### src/rtl/mux_scan_sampler_pkg.sv
// Shared types and constants for the 4:1 mux scan sampler: FSM encoding,
// channel codes and the mapping from the channel code to the mux select pins.
package mux_scan_sampler_pkg;

    typedef enum logic {
        ST_IDLE = 1'b0,
        ST_SCAN = 1'b1
    } state_e;

    localparam logic [1:0] CH_A = 2'b00;
    localparam logic [1:0] CH_B = 2'b01;
    localparam logic [1:0] CH_C = 2'b10;
    localparam logic [1:0] CH_D = 2'b11;

    function automatic logic sel_to_s2(input logic [1:0] sel);
        return sel[1];
    endfunction

    function automatic logic sel_to_s1(input logic [1:0] sel);
        return sel[0];
    endfunction

endpackage

### src/rtl/mux_scan_sampler_if.sv
// Control/data bundle between the board-side controller plus 4:1 mux and the
// scan sampler; the slave modport is the sampler's view.
interface mux_scan_sampler_if;
    logic       start;
    logic       continuous;
    logic       y;
    logic       s1;
    logic       s2;
    logic [3:0] sample;
    logic       valid;
    logic       busy;

    modport master (
        output start, continuous, y,
        input  s1, s2, sample, valid, busy
    );

    modport slave (
        input  start, continuous, y,
        output s1, s2, sample, valid, busy
    );
endinterface

### src/rtl/mux_scan_sampler_dwell_timer.sv
// Counts the cycles a channel is held; done pulses on the last cycle of a dwell
// and the counter folds back to zero on that same edge, so it never wraps.
module dwell_timer #(
    parameter int DWELL_CYCLES = 4,
    parameter int CNT_W        = 8
) (
    input  logic clk,
    input  logic reset,
    input  logic clear,
    input  logic en,
    output logic done
);

    localparam logic [CNT_W-1:0] LAST = CNT_W'(DWELL_CYCLES - 1);
    localparam logic [CNT_W-1:0] ONE  = CNT_W'(1);

    logic [CNT_W-1:0] cnt_q;
    logic [CNT_W-1:0] cnt_d;

    // Next count and end-of-dwell detect.
    always_comb begin
        cnt_d = cnt_q;
        done  = 1'b0;
        if (clear) begin
            cnt_d = '0;
        end else if (en) begin
            if (cnt_q == LAST) begin
                cnt_d = '0;
                done  = 1'b1;
            end else begin
                cnt_d = cnt_q + ONE;
            end
        end else begin
            cnt_d = cnt_q;
        end
    end

    // Counter register.
    always_ff @(posedge clk) begin
        if (reset) begin
            cnt_q <= '0;
        end else begin
            cnt_q <= cnt_d;
        end
    end

endmodule

### src/rtl/mux_scan_sampler.sv
// Steps the 4:1 mux select through all channels, captures y at the end of each
// dwell and publishes the four bits as one word with a single-cycle valid.
module mux_scan_sampler
    import mux_scan_sampler_pkg::*;
#(
    parameter int DWELL_CYCLES = 4,
    parameter int CNT_W        = 8
) (
    input  logic               clk,
    input  logic               reset,
    mux_scan_sampler_if.slave  bus
);

    state_e     state_q, state_d;
    logic [1:0] sel_q, sel_d;
    logic [3:0] shadow_q, shadow_d;
    logic [3:0] sample_q, sample_d;
    logic       valid_q, valid_d;
    logic       dwell_done;
    logic       timer_en;
    logic       timer_clear;

    // The timer idles at zero so a new scan always starts with a full dwell.
    assign timer_en    = (state_q == ST_SCAN);
    assign timer_clear = (state_q == ST_IDLE);

    dwell_timer #(
        .DWELL_CYCLES(DWELL_CYCLES),
        .CNT_W       (CNT_W)
    ) u_dwell_timer (
        .clk  (clk),
        .reset(reset),
        .clear(timer_clear),
        .en   (timer_en),
        .done (dwell_done)
    );

    // State register plus select, shadow and output registers.
    always_ff @(posedge clk) begin
        if (reset) begin
            state_q  <= ST_IDLE;
            sel_q    <= CH_A;
            shadow_q <= 4'b0000;
            sample_q <= 4'b0000;
            valid_q  <= 1'b0;
        end else begin
            state_q  <= state_d;
            sel_q    <= sel_d;
            shadow_q <= shadow_d;
            sample_q <= sample_d;
            valid_q  <= valid_d;
        end
    end

    // Next-state logic: leave SCAN only after the last channel without continuous.
    always_comb begin
        state_d = state_q;
        case (state_q)
            ST_IDLE: begin
                if (bus.start) state_d = ST_SCAN;
                else           state_d = ST_IDLE;
            end
            ST_SCAN: begin
                if (dwell_done && (sel_q == CH_D) && !bus.continuous) state_d = ST_IDLE;
                else                                                  state_d = ST_SCAN;
            end
            default: state_d = ST_IDLE;
        endcase
    end

    // Datapath: the last capture bypasses the shadow so the word lands atomically.
    always_comb begin
        sel_d    = sel_q;
        shadow_d = shadow_q;
        sample_d = sample_q;
        valid_d  = 1'b0;
        case (state_q)
            ST_IDLE: begin
                sel_d = CH_A;
            end
            ST_SCAN: begin
                if (dwell_done) begin
                    shadow_d[sel_q] = bus.y;
                    if (sel_q == CH_D) begin
                        sample_d = {bus.y, shadow_q[2:0]};
                        valid_d  = 1'b1;
                        sel_d    = CH_A;
                    end else begin
                        sel_d = sel_q + 2'b01;
                    end
                end else begin
                    sel_d = sel_q;
                end
            end
            default: begin
                sel_d = CH_A;
            end
        endcase
    end

    assign bus.s2     = sel_to_s2(sel_q);
    assign bus.s1     = sel_to_s1(sel_q);
    assign bus.sample = sample_q;
    assign bus.valid  = valid_q;
    assign bus.busy   = (state_q == ST_SCAN);

endmodule

### src/flat_wrapper.sv
// flat-port wrapper written by rule: the top's interface ports become plain ports
module mux_scan_sampler_flat import mux_scan_sampler_pkg::*;
#(
    parameter int DWELL_CYCLES = 4,
    parameter int CNT_W        = 8
)
  (clk, reset, bus_start, bus_continuous, bus_y, bus_s1, bus_s2, bus_sample, bus_valid, bus_busy);
  mux_scan_sampler_if bus_i ();
  input  logic clk;
  input  logic reset;
  input wire logic [$bits(bus_i.start)-1:0] bus_start;
  input wire logic [$bits(bus_i.continuous)-1:0] bus_continuous;
  input wire logic [$bits(bus_i.y)-1:0] bus_y;
  output wire logic [$bits(bus_i.s1)-1:0] bus_s1;
  output wire logic [$bits(bus_i.s2)-1:0] bus_s2;
  output wire logic [$bits(bus_i.sample)-1:0] bus_sample;
  output wire logic [$bits(bus_i.valid)-1:0] bus_valid;
  output wire logic [$bits(bus_i.busy)-1:0] bus_busy;
  assign bus_i.start = bus_start;
  assign bus_i.continuous = bus_continuous;
  assign bus_i.y = bus_y;
  assign bus_s1 = bus_i.s1;
  assign bus_s2 = bus_i.s2;
  assign bus_sample = bus_i.sample;
  assign bus_valid = bus_i.valid;
  assign bus_busy = bus_i.busy;
  mux_scan_sampler #(.DWELL_CYCLES(DWELL_CYCLES), .CNT_W(CNT_W)) u_core (.clk(clk), .reset(reset), .bus(bus_i));
endmodule
### config.mk
export PLATFORM = ihp-sg13g2
export DESIGN_NAME = mux_scan_sampler_flat
export DESIGN_NICKNAME = d
export VERILOG_FILES = /design/src/rtl/mux_scan_sampler_pkg.sv /design/src/rtl/mux_scan_sampler_if.sv /design/src/rtl/mux_scan_sampler_dwell_timer.sv /design/src/rtl/mux_scan_sampler.sv /design/src/flat_wrapper.sv
export SDC_FILE = /design/constraint.sdc
export NUM_CORES = 1
export LEC_CHECK = 0
export BUFFER_PORTS_ARGS = -buffer_cell sg13g2_buf_2
export CORE_MARGIN = 20
export CORE_UTILIZATION = 30
export CTS_BUF_LIST = sg13g2_buf_4 sg13g2_buf_8
export DETAILED_ROUTE_END_ITERATION = 8
export PLACE_DENSITY = 0.53
export SLEW_MARGIN = 20
export SYNTH_ARGS = -nofsm -noshare
export SYNTH_HDL_FRONTEND = slang
export SYNTH_SLANG_ARGS = --single-unit
### constraint.sdc
create_clock -name clk -period 1.6 [get_ports clk]
set_input_delay 0.16 -clock clk [delete_from_list [all_inputs] [get_ports clk]]
set_output_delay 0.16 -clock clk [all_outputs]
set_load 0.02 [all_outputs]
-- After elaboration in Yosys (flattened, before gate mapping)
Index checks and enable logic that the tools add are counted.
- add/subtract/negate cells: 2
- $lt $le $gt $ge: 2
- equal/unequal tests: 3
- muxes and demuxes: 12
- bitwise logic cells: 2
- reductions and logical operators: 8
- operators by type and width (operator ; number):
    $add 8x1->8 const B ; 1
    $eq 8x2->1 const B ; 1
    $mux 1 ; 6
    $reduce_or 3->1 ; 2
    $bwmux 4 ; 1
    $mux 2 ; 2
    $pmux 2 s2 ; 1
    $logic_and 1x1->1 ; 3
    $lt 2x3->1 const B ; 1
    $reduce_and 3->1 ; 1
    $add 2x1->2 const B ; 1
    $demux 1 s2 ; 1
    $eq 2x2->1 const B ; 1
    $ge 2x1->1 const B ; 1
    $ne 2x2->1 const B ; 1
    $not 1->1 ; 2
    $pmux 1 s2 ; 1
    $reduce_and 2->1 ; 1
    $logic_not 1->1 ; 1
- bits in registers: 20
- input bits: 5
- output and inout port bits: 8
- word-level logic and storage cells: 35

-- Longest topological paths before layout
Gate-level depths: netlist of run 1.
- depth after elaboration: 7
- depth in mapped cells: 5
- gate-level depth less buffers: 4

-- Modules after synthesis
A second synthesis of run 1 with hierarchy kept.
- cell total of the unflattened synthesis: 96
- area total of the unflattened synthesis: 1689.2 um^2
- modules (own cells, without submodules) (module ; times used ; cells an instance ; area each (um^2) ; sequential area each (um^2)):
    mux_scan_sampler ; 1 ; 50 ; 901.8 ; 538.9
    dwell_timer ; 1 ; 46 ; 787.4 ; 391.9

-- Least setup slack after synthesis of run 1
No wires, ideal clock.
- kind: flip-flop to flip-flop
- from: reg u_core.u_dwell_timer.cnt_q[4]
- to: reg u_core.sample_q[0] (netlist: u_core.bus.sample[0])
- setup time: 118 ps
- data arrival time: 940 ps
- required time: 1482 ps
- slack: 542 ps
- stages on the path, launching flop included: 6
- path buffers: 1
- period minus slack after synthesis: 1058 ps
- path through: dfrbpq_1 > nor4_2 > nand4_1 > or2_1 > buf_4 > mux2_1
- longest elaborated chain between the ends: 4
- RTL lines (what ; RTL line ; RTL):
    from (decl) ; mux_scan_sampler_dwell_timer.sv:17 ; logic [CNT_W-1:0] cnt_q;
    from (signal assigned) ; mux_scan_sampler_dwell_timer.sv:43 ; cnt_q <= cnt_d;
    $eq 8x2->1 ; mux_scan_sampler_dwell_timer.sv:27 ; if (cnt_q == LAST) begin
    $mux 1 ; mux_scan_sampler_dwell_timer.sv:27 ;
    $mux 1 ; mux_scan_sampler_dwell_timer.sv:24 ; if (clear) begin
    $reduce_and 3->1 (no line) ; n/a ;
    to (signal assigned) ; mux_scan_sampler.sv:50 ; sample_q <= sample_d;
    to (decl) ; mux_scan_sampler.sv:17 ; logic [3:0] sample_q, sample_d;
No other way between the ends.
A chain may end at the register's enable or synchronous reset.

-- Worst setup path in the final report of run 1
Ends and elaborated chain as after synthesis.

==> impl_metrics.tcl, run 1 <==
set metrics [dict create \
    clock_skew_ns 0.00498 \
    p_clk_share_pct 24.9 \
    clkSlewWorstSetupHoldPaths_ns 0.04 \
    vias 581 \
    powerDensity_nw_per_um2 470 \
    die_w_um 113 \
    clock-sinks 19 \
    yosys_warnings 1 \
    cts_setup_buffers 0 \
    tightest_slew_ns 0.249 \
    routed_via_density 5.05 \
    synth_comb_area_leader "simple AND/OR/NAND/NOR gates" \
    synth_xor_area_share_pct 8.23 \
    hold_depth 2 \
    p_switching_mw 0.120 \
    cts_inserted_buffers 5 \
    initial_core_util_pct 32.2 \
    synth_common_cells "dfrbpq_1, nor2_1, nor2b_1" \
    fin_crit_sh_pct 74.7 \
    holdPathEnd "u_core.bus.busy" \
    grt_max_degree 8 \
    max_freq_mhz 837 \
    p_total_mw 0.888 \
    p_leak_nw 195 \
    die_y_um 113 \
    layout.nets 121 \
    slew_headroom_pct 90.1 \
    setup_violations 0 \
    ctsHoldBuffers 0 \
    synthMuxAreaShare_pct 8.00 \
    pwr-share-seq_pct 72.9 \
    r2r-start "u_core.u_dwell_timer.cnt_q[4]" \
    post-dp-hpwl_um 1770 \
    r2r_end "u_core.bus.sample[0]" \
    placementRows 18 \
    crit_path_end_kind "flop" \
    wl_per_cell_um 19.9 \
    multi_input_area_um2 617 \
    r2r_cells 4 \
    wl_um 2290 \
    synth_most_common_cell "dfrbpq_1" \
    fin_crit_ns 1.19 \
    htree_levels 2 \
    rsz0062_at_grt "no" \
    synth_cell_types 19 \
    clock_latency_ns 0.19 \
    sw_frac_of_total_pct 13.5 \
    synth_cells 80 \
    grt_overflow 0 \
    core_um2 4930 \
    io_buffers 12 \
    timing.final.hold_violations 0 \
    metal3_length_um 988 \
    tns_ns 0 \
    antenna_found_initial 0 \
    internal-power_mw 0.768 \
    drive_gt1_share_pct 15.7 \
    drv_fanout 0 \
    cts_tree "built" \
    synth.top_cells.by_area "dfrbpq_1, mux2_1, nor2_1, nor2b_1, xnor2_1" \
    min-delay-start "reset" \
    die_area_um2 12700 \
    syn_area_per_cell_um2 19.8 \
    synth_area_um2 1590 \
    place_congestion 0.453 \
    cts-root-buf "buf_4" \
    yosysTopAreaCell "dfrbpq_1" \
    synthToLayoutAreaGrowth_pct 19.1 \
    dr.pass1.iters 4 \
    ff2ff_setup_slack_ns 0.41 \
    synth_compound_area_share_pct 0 \
    crit_type "reg2reg" \
    status "finished, final reports clean" \
    ir_drop_v 0.00191 \
    synth-simple-area-share_pct 22.6 \
    cp_max_fo 5 \
    drt_iter0_markers 22 \
    ios 13 \
    ys_ff_latch 19 \
    nFillCells 318 \
    grt_pass1_wl_um 3580 \
    drv_slew 0 \
    grt_usage_pct 2.76 \
    pwr-share-comb_pct 2.2 \
    drcViolationCount 0 \
    worstPathRequired_ns 1.67 \
    clk_path_buf_depth 2 \
    nWellTaps 0 \
    setup.worst_path.start_class "flop" \
    antenna-diode-count 0 \
    hold_class "in2reg" \
    wl_metal4_um 42 \
    antenna_left 0 \
    arrival_ns 1.26 \
    synth_top_area_share_pct 58.6 \
    register_area_um2 931 \
    grt_pass1_vias 585 \
    metal2Wirelength_um 1260 \
    synth_ff_type "dfrbpq_1" \
    ys_seq_area_share_pct 58.6 \
    drv_cap 0 \
    cts_resized 0 \
]
[routing by layer]
metal,vias up,global-route usage (%),share of wire (%)
Metal2,236,6.82,55
Metal3,11,4.51,43
Metal4,0,0,1.8
Metal1,334,-,-
Metal5,-,0,0
[state kept, by name, summed over array words and instances, names as in the netlist]
name / cells
u_core.u_dwell_timer.cnt_q: 8
u_core.shadow_q: 3
u_core.bus.valid: 1
u_core.bus.busy: 1
u_core.sel_q: 2
u_core.bus.sample: 4
[critical path: stages (launching register included)]
cell and delay [ns]:
dfrbpq_1 0.22, nor4_2 0.19, nand4_1 0.27, or2_1 0.23, mux2_1 0.16
[through the flow]
stage	setup WS, ns	utilization [%]	cells	hold slack, ns	instance area, µm²
after global routing	0.323	38.3	115	0.122	1890
after floorplan	0.542	-	98	0.267	1720
after global placement	0.453	36.8	109	0.287	1810
after CTS	0.390	38.3	115	0.121	1890
after detailed placement	0.436	36.8	109	0.288	1810
final	0.405	38.3	115	0.125	1890
[cells by family (layout without fill, tap and decap cells)]
logic type,Yosys count,after routing
multiplexers,7,7
flip-flops,19,19
other,1,19
AND/OR/NAND/NOR,40,40
XOR/XNOR,9,9
buffers and inverters,4,21
[cells in the final DEF, fill, tap and decap left out]
| master | instances |
|---|---|
| buf_1 | 1 |
| nand2_1 | 3 |
| xor2_1 | 4 |
| nand2b_1 | 2 |
| mux2_1 | 7 |
| nor3_1 | 6 |
| dfrbpq_1 | 19 |
| or2_1 | 1 |
| buf_4 | 5 |
| tiehi | 19 |
| inv_1 | 3 |
| nor4_2 | 1 |
| xnor2_1 | 5 |
| and4_1 | 1 |
| nand4_1 | 3 |
| buf_2 | 12 |
| nand3_1 | 2 |
| nor2_1 | 12 |
| nor2b_1 | 8 |
| and2_1 | 1 |
[how the worst max path moves through the flow]
stage                           endpoint  slack [ns]                          start
floorplan           u_core.bus.sample[0]        0.54  u_core.u_dwell_timer.cnt_q[4]
global placement    u_core.bus.sample[0]        0.45  u_core.u_dwell_timer.cnt_q[4]
detailed placement  u_core.bus.sample[0]        0.44  u_core.u_dwell_timer.cnt_q[4]
CTS                 u_core.bus.sample[0]        0.39  u_core.u_dwell_timer.cnt_q[4]
global route        u_core.bus.sample[0]        0.32  u_core.u_dwell_timer.cnt_q[4]
finish              u_core.bus.sample[0]        0.41  u_core.u_dwell_timer.cnt_q[4]
[power groups by stage]
stage                     sequential (mW)  clock [mW]  combinational (mW)
final                               0.647       0.221              0.0198
after global routing                0.646       0.251              0.0224
after CTS                           0.647       0.231              0.0195
after detailed placement            0.655           0              0.0196
after global placement              0.655           0              0.0196
after floorplan                     0.655           0              0.0119
[layout make-up]
type                       instances  share of cell area [%]
clock buffer                       5                    3.84
tie                               19                    7.29
sequential                        19                    49.2
inverter                           2                   0.576
timing repair buffer              13                    6.14
clock inverter                     1                   0.288
multi-input combinational         56                    32.6
No activity file was read; power rests on OpenSTA's default activity.
==> run 2, diff against run 1 <==
- clock period: 1.6 -> 1.15 ns (I/O delays scaled with it)
==> run 2 against run 1 <==
  * Clock skew is 0.00076 ns higher
  * Combinational power is 43% higher
  * Sequential power is 39% higher
  * Sequential share of layout area is 1.2 points lower
  * Cell count is 6.1% higher
  * Global-route usage is 0.066 points higher
  * Maximum frequency is 4.8% higher
  * Register-to-register slack worse by 0.40 ns
  * First-iteration DRC count stayed put
  * Final area is 3.1% higher
  * Critical endpoint is now u_core.shadow_q[0]
  * Largest power group unchanged
==> impl_metrics.tcl, run 2 (synthesized netlist as in run 1, its figures left out) <==
set metrics [dict create \
    status "finished, final reports clean" \
    ir_drop_v 0.00353 \
    dp_cells 112 \
    wl_um 2300 \
    place_area_um2 1830 \
    pwr-share-seq_pct 73.0 \
    drt_iter0_markers 22 \
    rsz0062_at_grt "yes" \
    crit_type "reg2reg" \
    grt_overflow 0 \
    wl_per_cell_um 18.8 \
    final_area_um2 1950 \
    drv_cap 0 \
    dp_worst_setup_slack_ns 0.0133 \
    die_w_um 113 \
    largest_register_ffs 8 \
    hold_class "in2reg" \
    internal-power_mw 1.07 \
    clock-sinks 19 \
    wl_metal4_um 10 \
    min-delay-start "reset" \
    ios 13 \
    place_congestion 0.453 \
    cpPeakStageDelay_ns 0.26 \
    drcViolationCount 0 \
    setup.worst_path.start_class "flop" \
    placementRows 18 \
    clkSlewWorstSetupHoldPaths_ns 0.04 \
    clk_path_buf_depth 2 \
    cts-root-buf "buf_4" \
    layout_common_cells "tiehi, dfrbpq_1, nor2_1, buf_2" \
    powerDensity_nw_per_um2 634 \
    r2r-start "u_core.u_dwell_timer.cnt_q[7]" \
    p_leak_nw 191 \
    tns_ns 0 \
    core_um2 4930 \
    register_area_um2 936 \
    antenna_found_initial 0 \
    htree_levels 2 \
    fin_crit_ns 1.14 \
    metal2Wirelength_um 1280 \
    nFillCells 318 \
    dr.pass1.iters 2 \
    grt_pass1_vias 645 \
    cp_max_fo 5 \
    largest-register "u_core.u_dwell_timer.cnt_q" \
    layout.nets 128 \
    die_area_um2 12700 \
    drv_fanout 0 \
    initial_core_util_pct 32.2 \
    metal3_length_um 1010 \
    multi_input_area_um2 619 \
    vias 598 \
    fin_crit_sh_pct 99.1 \
    setup_violations 0 \
    slew_headroom_pct 90.7 \
    crit_path_end_kind "flop" \
    nWellTaps 0 \
    p_total_mw 1.23 \
    cts_inserted_buffers 5 \
    timing.final.hold_violations 0 \
    grt_max_degree 9 \
    crit_start "u_core.u_dwell_timer.cnt_q[7]" \
    hold-worst-slack_ns 0.0657 \
    grt_pass1_wl_um 3750 \
    fin_ws_ns 0.00995 \
    finalNonFillerCells 122 \
    r2r_end "u_core.shadow_q[0]" \
    drive_gt1_share_pct 18.0 \
    clock_latency_ns 0.19 \
    clock_skew_ns 0.00574 \
    r2r_cells 4 \
    grt_usage_pct 2.83 \
    slowest_stage "nand4_1" \
    antenna-diode-count 0 \
    cts_tree "built" \
    fin_util_pct 39.5 \
    sw_frac_of_total_pct 13.3 \
    routed_via_density 4.90 \
    arrival_ns 1.21 \
    ff2ff_setup_slack_ns 0.01 \
    die_y_um 113 \
    p_clk_share_pct 24.7 \
    io_buffers 12 \
    tightest_slew_ns 0.232 \
    antenna_left 0 \
    worstPathRequired_ns 1.22 \
    synthToLayoutAreaGrowth_pct 22.7 \
    crit_end "u_core.shadow_q[0]" \
    pwr-share-comb_pct 2.3 \
    drv_slew 0 \
    max_freq_mhz 877 \
    final_common_cell "tiehi" \
    post-dp-hpwl_um 1760 \
    cp_cell_sequence "nor4_2 > nand4_1 > nor3_1 > mux2_1" \
    p_switching_mw 0.164 \
]
[run 2: changes by cell type in the layout (fill, tap and decap cells not counted)]
cell	change
or2_2	+1
buf_1	+7
or2_1	-1
dfrbpq_1	-3
dfrbpq_2	+3
[run 2: layer usage]
metal	vias up	GRT usage, %	part of all wire [%]
Metal5	-	0	0
Metal2	249	6.90	56
Metal1	345	-	-
Metal3	4	4.68	44
Metal4	0	0	0.43
[run 2: critical path: cells and delay by family, from the launching register on]
kind / cells / cell delay [ns]
flip-flops: 1 / 0.19
multiplexers: 1 / 0.20
AND/OR/NAND/NOR: 3 / 0.64
[run 2: timing repair]
| item | 4_1_cts | 5_1_grt |
|---|---|---|
| endpoints found under the setup margin | 0 | 7 |
| hold buffers | 0 | 0 |
| gates resized for setup | 0 | 4 |
| setup buffers | 0 | 4 |
[run 2: how the worst min path moves through the flow]
stage,cells after the start,endpoint,slack [ns]
2_1_floorplan,2,u_core.bus.busy,0.23
3_3_place_gp,2,u_core.bus.busy,0.25
6_report,2,u_core.bus.busy,0.07
3_5_place_dp,2,u_core.bus.busy,0.26
5_1_grt,2,u_core.bus.busy,0.07
4_1_cts,2,u_core.bus.busy,0.06
[run 2: final cells by class]
class	count	area share [%]
sequential	19	48.0
multi-input combinational	56	31.8
timing repair buffer	20	8.57
tie	19	7.08
clock buffer	5	3.72
inverter	2	0.559
clock inverter	1	0.279
[run 2: power groups by stage]
stage / clock network (mW) / registers, mW / logic (mW)
after floorplan: 0 / 0.912 / 0.0165
after global placement: 0 / 0.911 / 0.0279
after detailed placement: 0 / 0.911 / 0.0280
after CTS: 0.315 / 0.900 / 0.0281
after global routing: 0.343 / 0.900 / 0.0331
final: 0.305 / 0.901 / 0.0284
==> run 3, diff against run 2 <==
- REMOVE_ABC_BUFFERS: default -> 1
==> run 3 against run 2 <==
  * Cell count decreased by 1.6%
  * Clock skew decreased by 0.0028 ns
  * First-iteration DRC count increased by 73%
  * Clock power increased by 1%
  * Sequential share of layout area increased by 0.21 points
  * Count of clock-buffer cells in the layout unchanged
  * Non-clock buffer count decreased by 2
  * Power increased by 0.16%
  * Worst setup slack improved by 0.12 ns
  * Combinational power decreased by 3%
  * Worst hold slack got worse by 0.0017 ns
  * Via count increased by 0.50%
==> impl_metrics.tcl, run 3 (synthesized netlist as in run 1, its figures left out) <==
set metrics [dict create \
    status "finished, final reports clean" \
    dp_cells 113 \
    ctsHoldBuffers 0 \
    ir_drop_v 0.00184 \
    place_congestion 0.453 \
    grt_overflow 0 \
    placementRows 18 \
    r2r_end "u_core.bus.sample[1]" \
    drv_fanout 0 \
    clock_skew_ns 0.00295 \
    finalNonFillerCells 120 \
    fin_crit_sh_pct 89.0 \
    cts_resized 0 \
    rsz0062_at_grt "no" \
    pwr-share-seq_pct 72.8 \
    cpPeakStageDelay_ns 0.20 \
    antenna_found_initial 0 \
    die_w_um 113 \
    crit_type "reg2reg" \
    max_freq_mhz 977 \
    setup_violations 0 \
    clock_latency_ns 0.19 \
    internal-power_mw 1.07 \
    pwr-share-comb_pct 2.2 \
    hold_class "in2reg" \
    cp_max_fo 5 \
    clkSlewWorstSetupHoldPaths_ns 0.04 \
    synthToLayoutAreaGrowth_pct 21.5 \
    grt_pass1_wl_um 3790 \
    worstPathRequired_ns 1.22 \
    die_area_um2 12700 \
    setup.worst_path.start_class "flop" \
    clock-sinks 19 \
    arrival_ns 1.09 \
    dp_worst_setup_slack_ns 0.0614 \
    sw_frac_of_total_pct 13.5 \
    nFillCells 322 \
    holdPathEnd "u_core.bus.busy" \
    largest-register "u_core.u_dwell_timer.cnt_q" \
    multi_input_area_um2 617 \
    cts_inserted_buffers 5 \
    io_buffers 12 \
    tightest_slew_ns 0.188 \
    grt_pass1_vias 631 \
    nWellTaps 0 \
    cts_setup_buffers 0 \
    grt_usage_pct 2.94 \
    crit_path_end_kind "flop" \
    largest_register_ffs 8 \
    dr.pass1.iters 4 \
    ff2ff_setup_slack_ns 0.13 \
    hold-worst-slack_ns 0.0640 \
    p_switching_mw 0.167 \
    ios 13 \
    core_um2 4930 \
    slowest_stage "dfrbpq_1" \
    drive_gt1_share_pct 15.8 \
    routed_via_density 5.01 \
    post-dp-hpwl_um 1830 \
    wl_per_cell_um 19.1 \
    tns_ns 0 \
    slew_headroom_pct 92.5 \
    hold_depth 2 \
    cts_tree "built" \
    clk_path_buf_depth 2 \
    min-delay-start "reset" \
    drt_iter0_markers 38 \
    layout.nets 126 \
    drv_slew 0 \
    drv_cap 0 \
    htree_levels 2 \
    r2r-start "u_core.u_dwell_timer.cnt_q[7]" \
    fin_crit_ns 1.02 \
    grt_max_degree 9 \
    powerDensity_nw_per_um2 641 \
    cts-root-buf "buf_4" \
    vias 601 \
    cp_cell_sequence "nor4_2 > nand4_1 > buf_2 > or2_1 > mux2_1" \
    timing.final.hold_violations 0 \
    register_area_um2 931 \
    fin_ws_ns 0.126 \
    antenna_left 0 \
    wl_um 2290 \
    r2r_cells 5 \
    p_clk_share_pct 25.0 \
    antenna-diode-count 0 \
    layout_common_cells "dfrbpq_1, tiehi, buf_2" \
    p_leak_nw 192 \
    die_y_um 113 \
    initial_core_util_pct 32.2 \
    drcViolationCount 0 \
]
-- run 3: cell types whose count changed in the layout (fill, tap and decap cells not counted), sizes merged --
cell	delta
buf	-2
-- run 3: final cells by class --
cell class	count	share of cell area, %
multi-input combinational	56	32.0
tie	19	7.15
timing repair buffer	18	8.00
clock buffer	5	3.76
inverter	2	0.564
clock inverter	1	0.282
sequential	19	48.3
-- run 3: worst max-delay path by stage --
stage                     depth (start not counted)                     startpoint              endpoint
after global placement                            4  u_core.u_dwell_timer.cnt_q[5]  u_core.bus.sample[3]
after CTS                                         4  u_core.u_dwell_timer.cnt_q[7]  u_core.bus.sample[1]
after global routing                              5  u_core.u_dwell_timer.cnt_q[5]  u_core.bus.sample[1]
after floorplan                                   4  u_core.u_dwell_timer.cnt_q[4]  u_core.bus.sample[0]
final                                             5  u_core.u_dwell_timer.cnt_q[7]  u_core.bus.sample[1]
after detailed placement                          4  u_core.u_dwell_timer.cnt_q[7]  u_core.bus.sample[1]
-- run 3: routing by layer --
| layer | up-vias | global-route usage [%] | wire length [µm] |
|---|---|---|---|
| Metal4 | 0 | 0 | 34 |
| Metal1 | 344 | - | - |
| Metal2 | 245 | 8.06 | 1330 |
| Metal5 | - | 0 | 0 |
| Metal3 | 12 | 4.22 | 925 |
-- run 3: critical path: cells and delay by family (launching register included) --
family,cells,cell delay (ns)
AND/OR/NAND/NOR,3,0.44
flip-flops,1,0.20
multiplexers,1,0.15
buffers and inverters,1,0.12
-- run 3: metrics by stage --
step                      area (µm²)  util, %  total power [mW]
after floorplan                 1700        -             0.926
after global placement          1840     37.3             0.938
after detailed placement        1840     37.3             0.938
after CTS                       1920     38.9              1.25
after global routing            1930     39.1              1.28
final                           1930     39.1              1.24
-- run 3: power groups by stage --
stage | Sequential [mW] | Combinational, mW | Clock (mW)
after floorplan | 0.912 | 0.0142 | 0
final | 0.900 | 0.0276 | 0.309
after CTS | 0.900 | 0.0274 | 0.322
after global routing | 0.900 | 0.0325 | 0.350
after global placement | 0.911 | 0.0273 | 0
after detailed placement | 0.911 | 0.0273 | 0
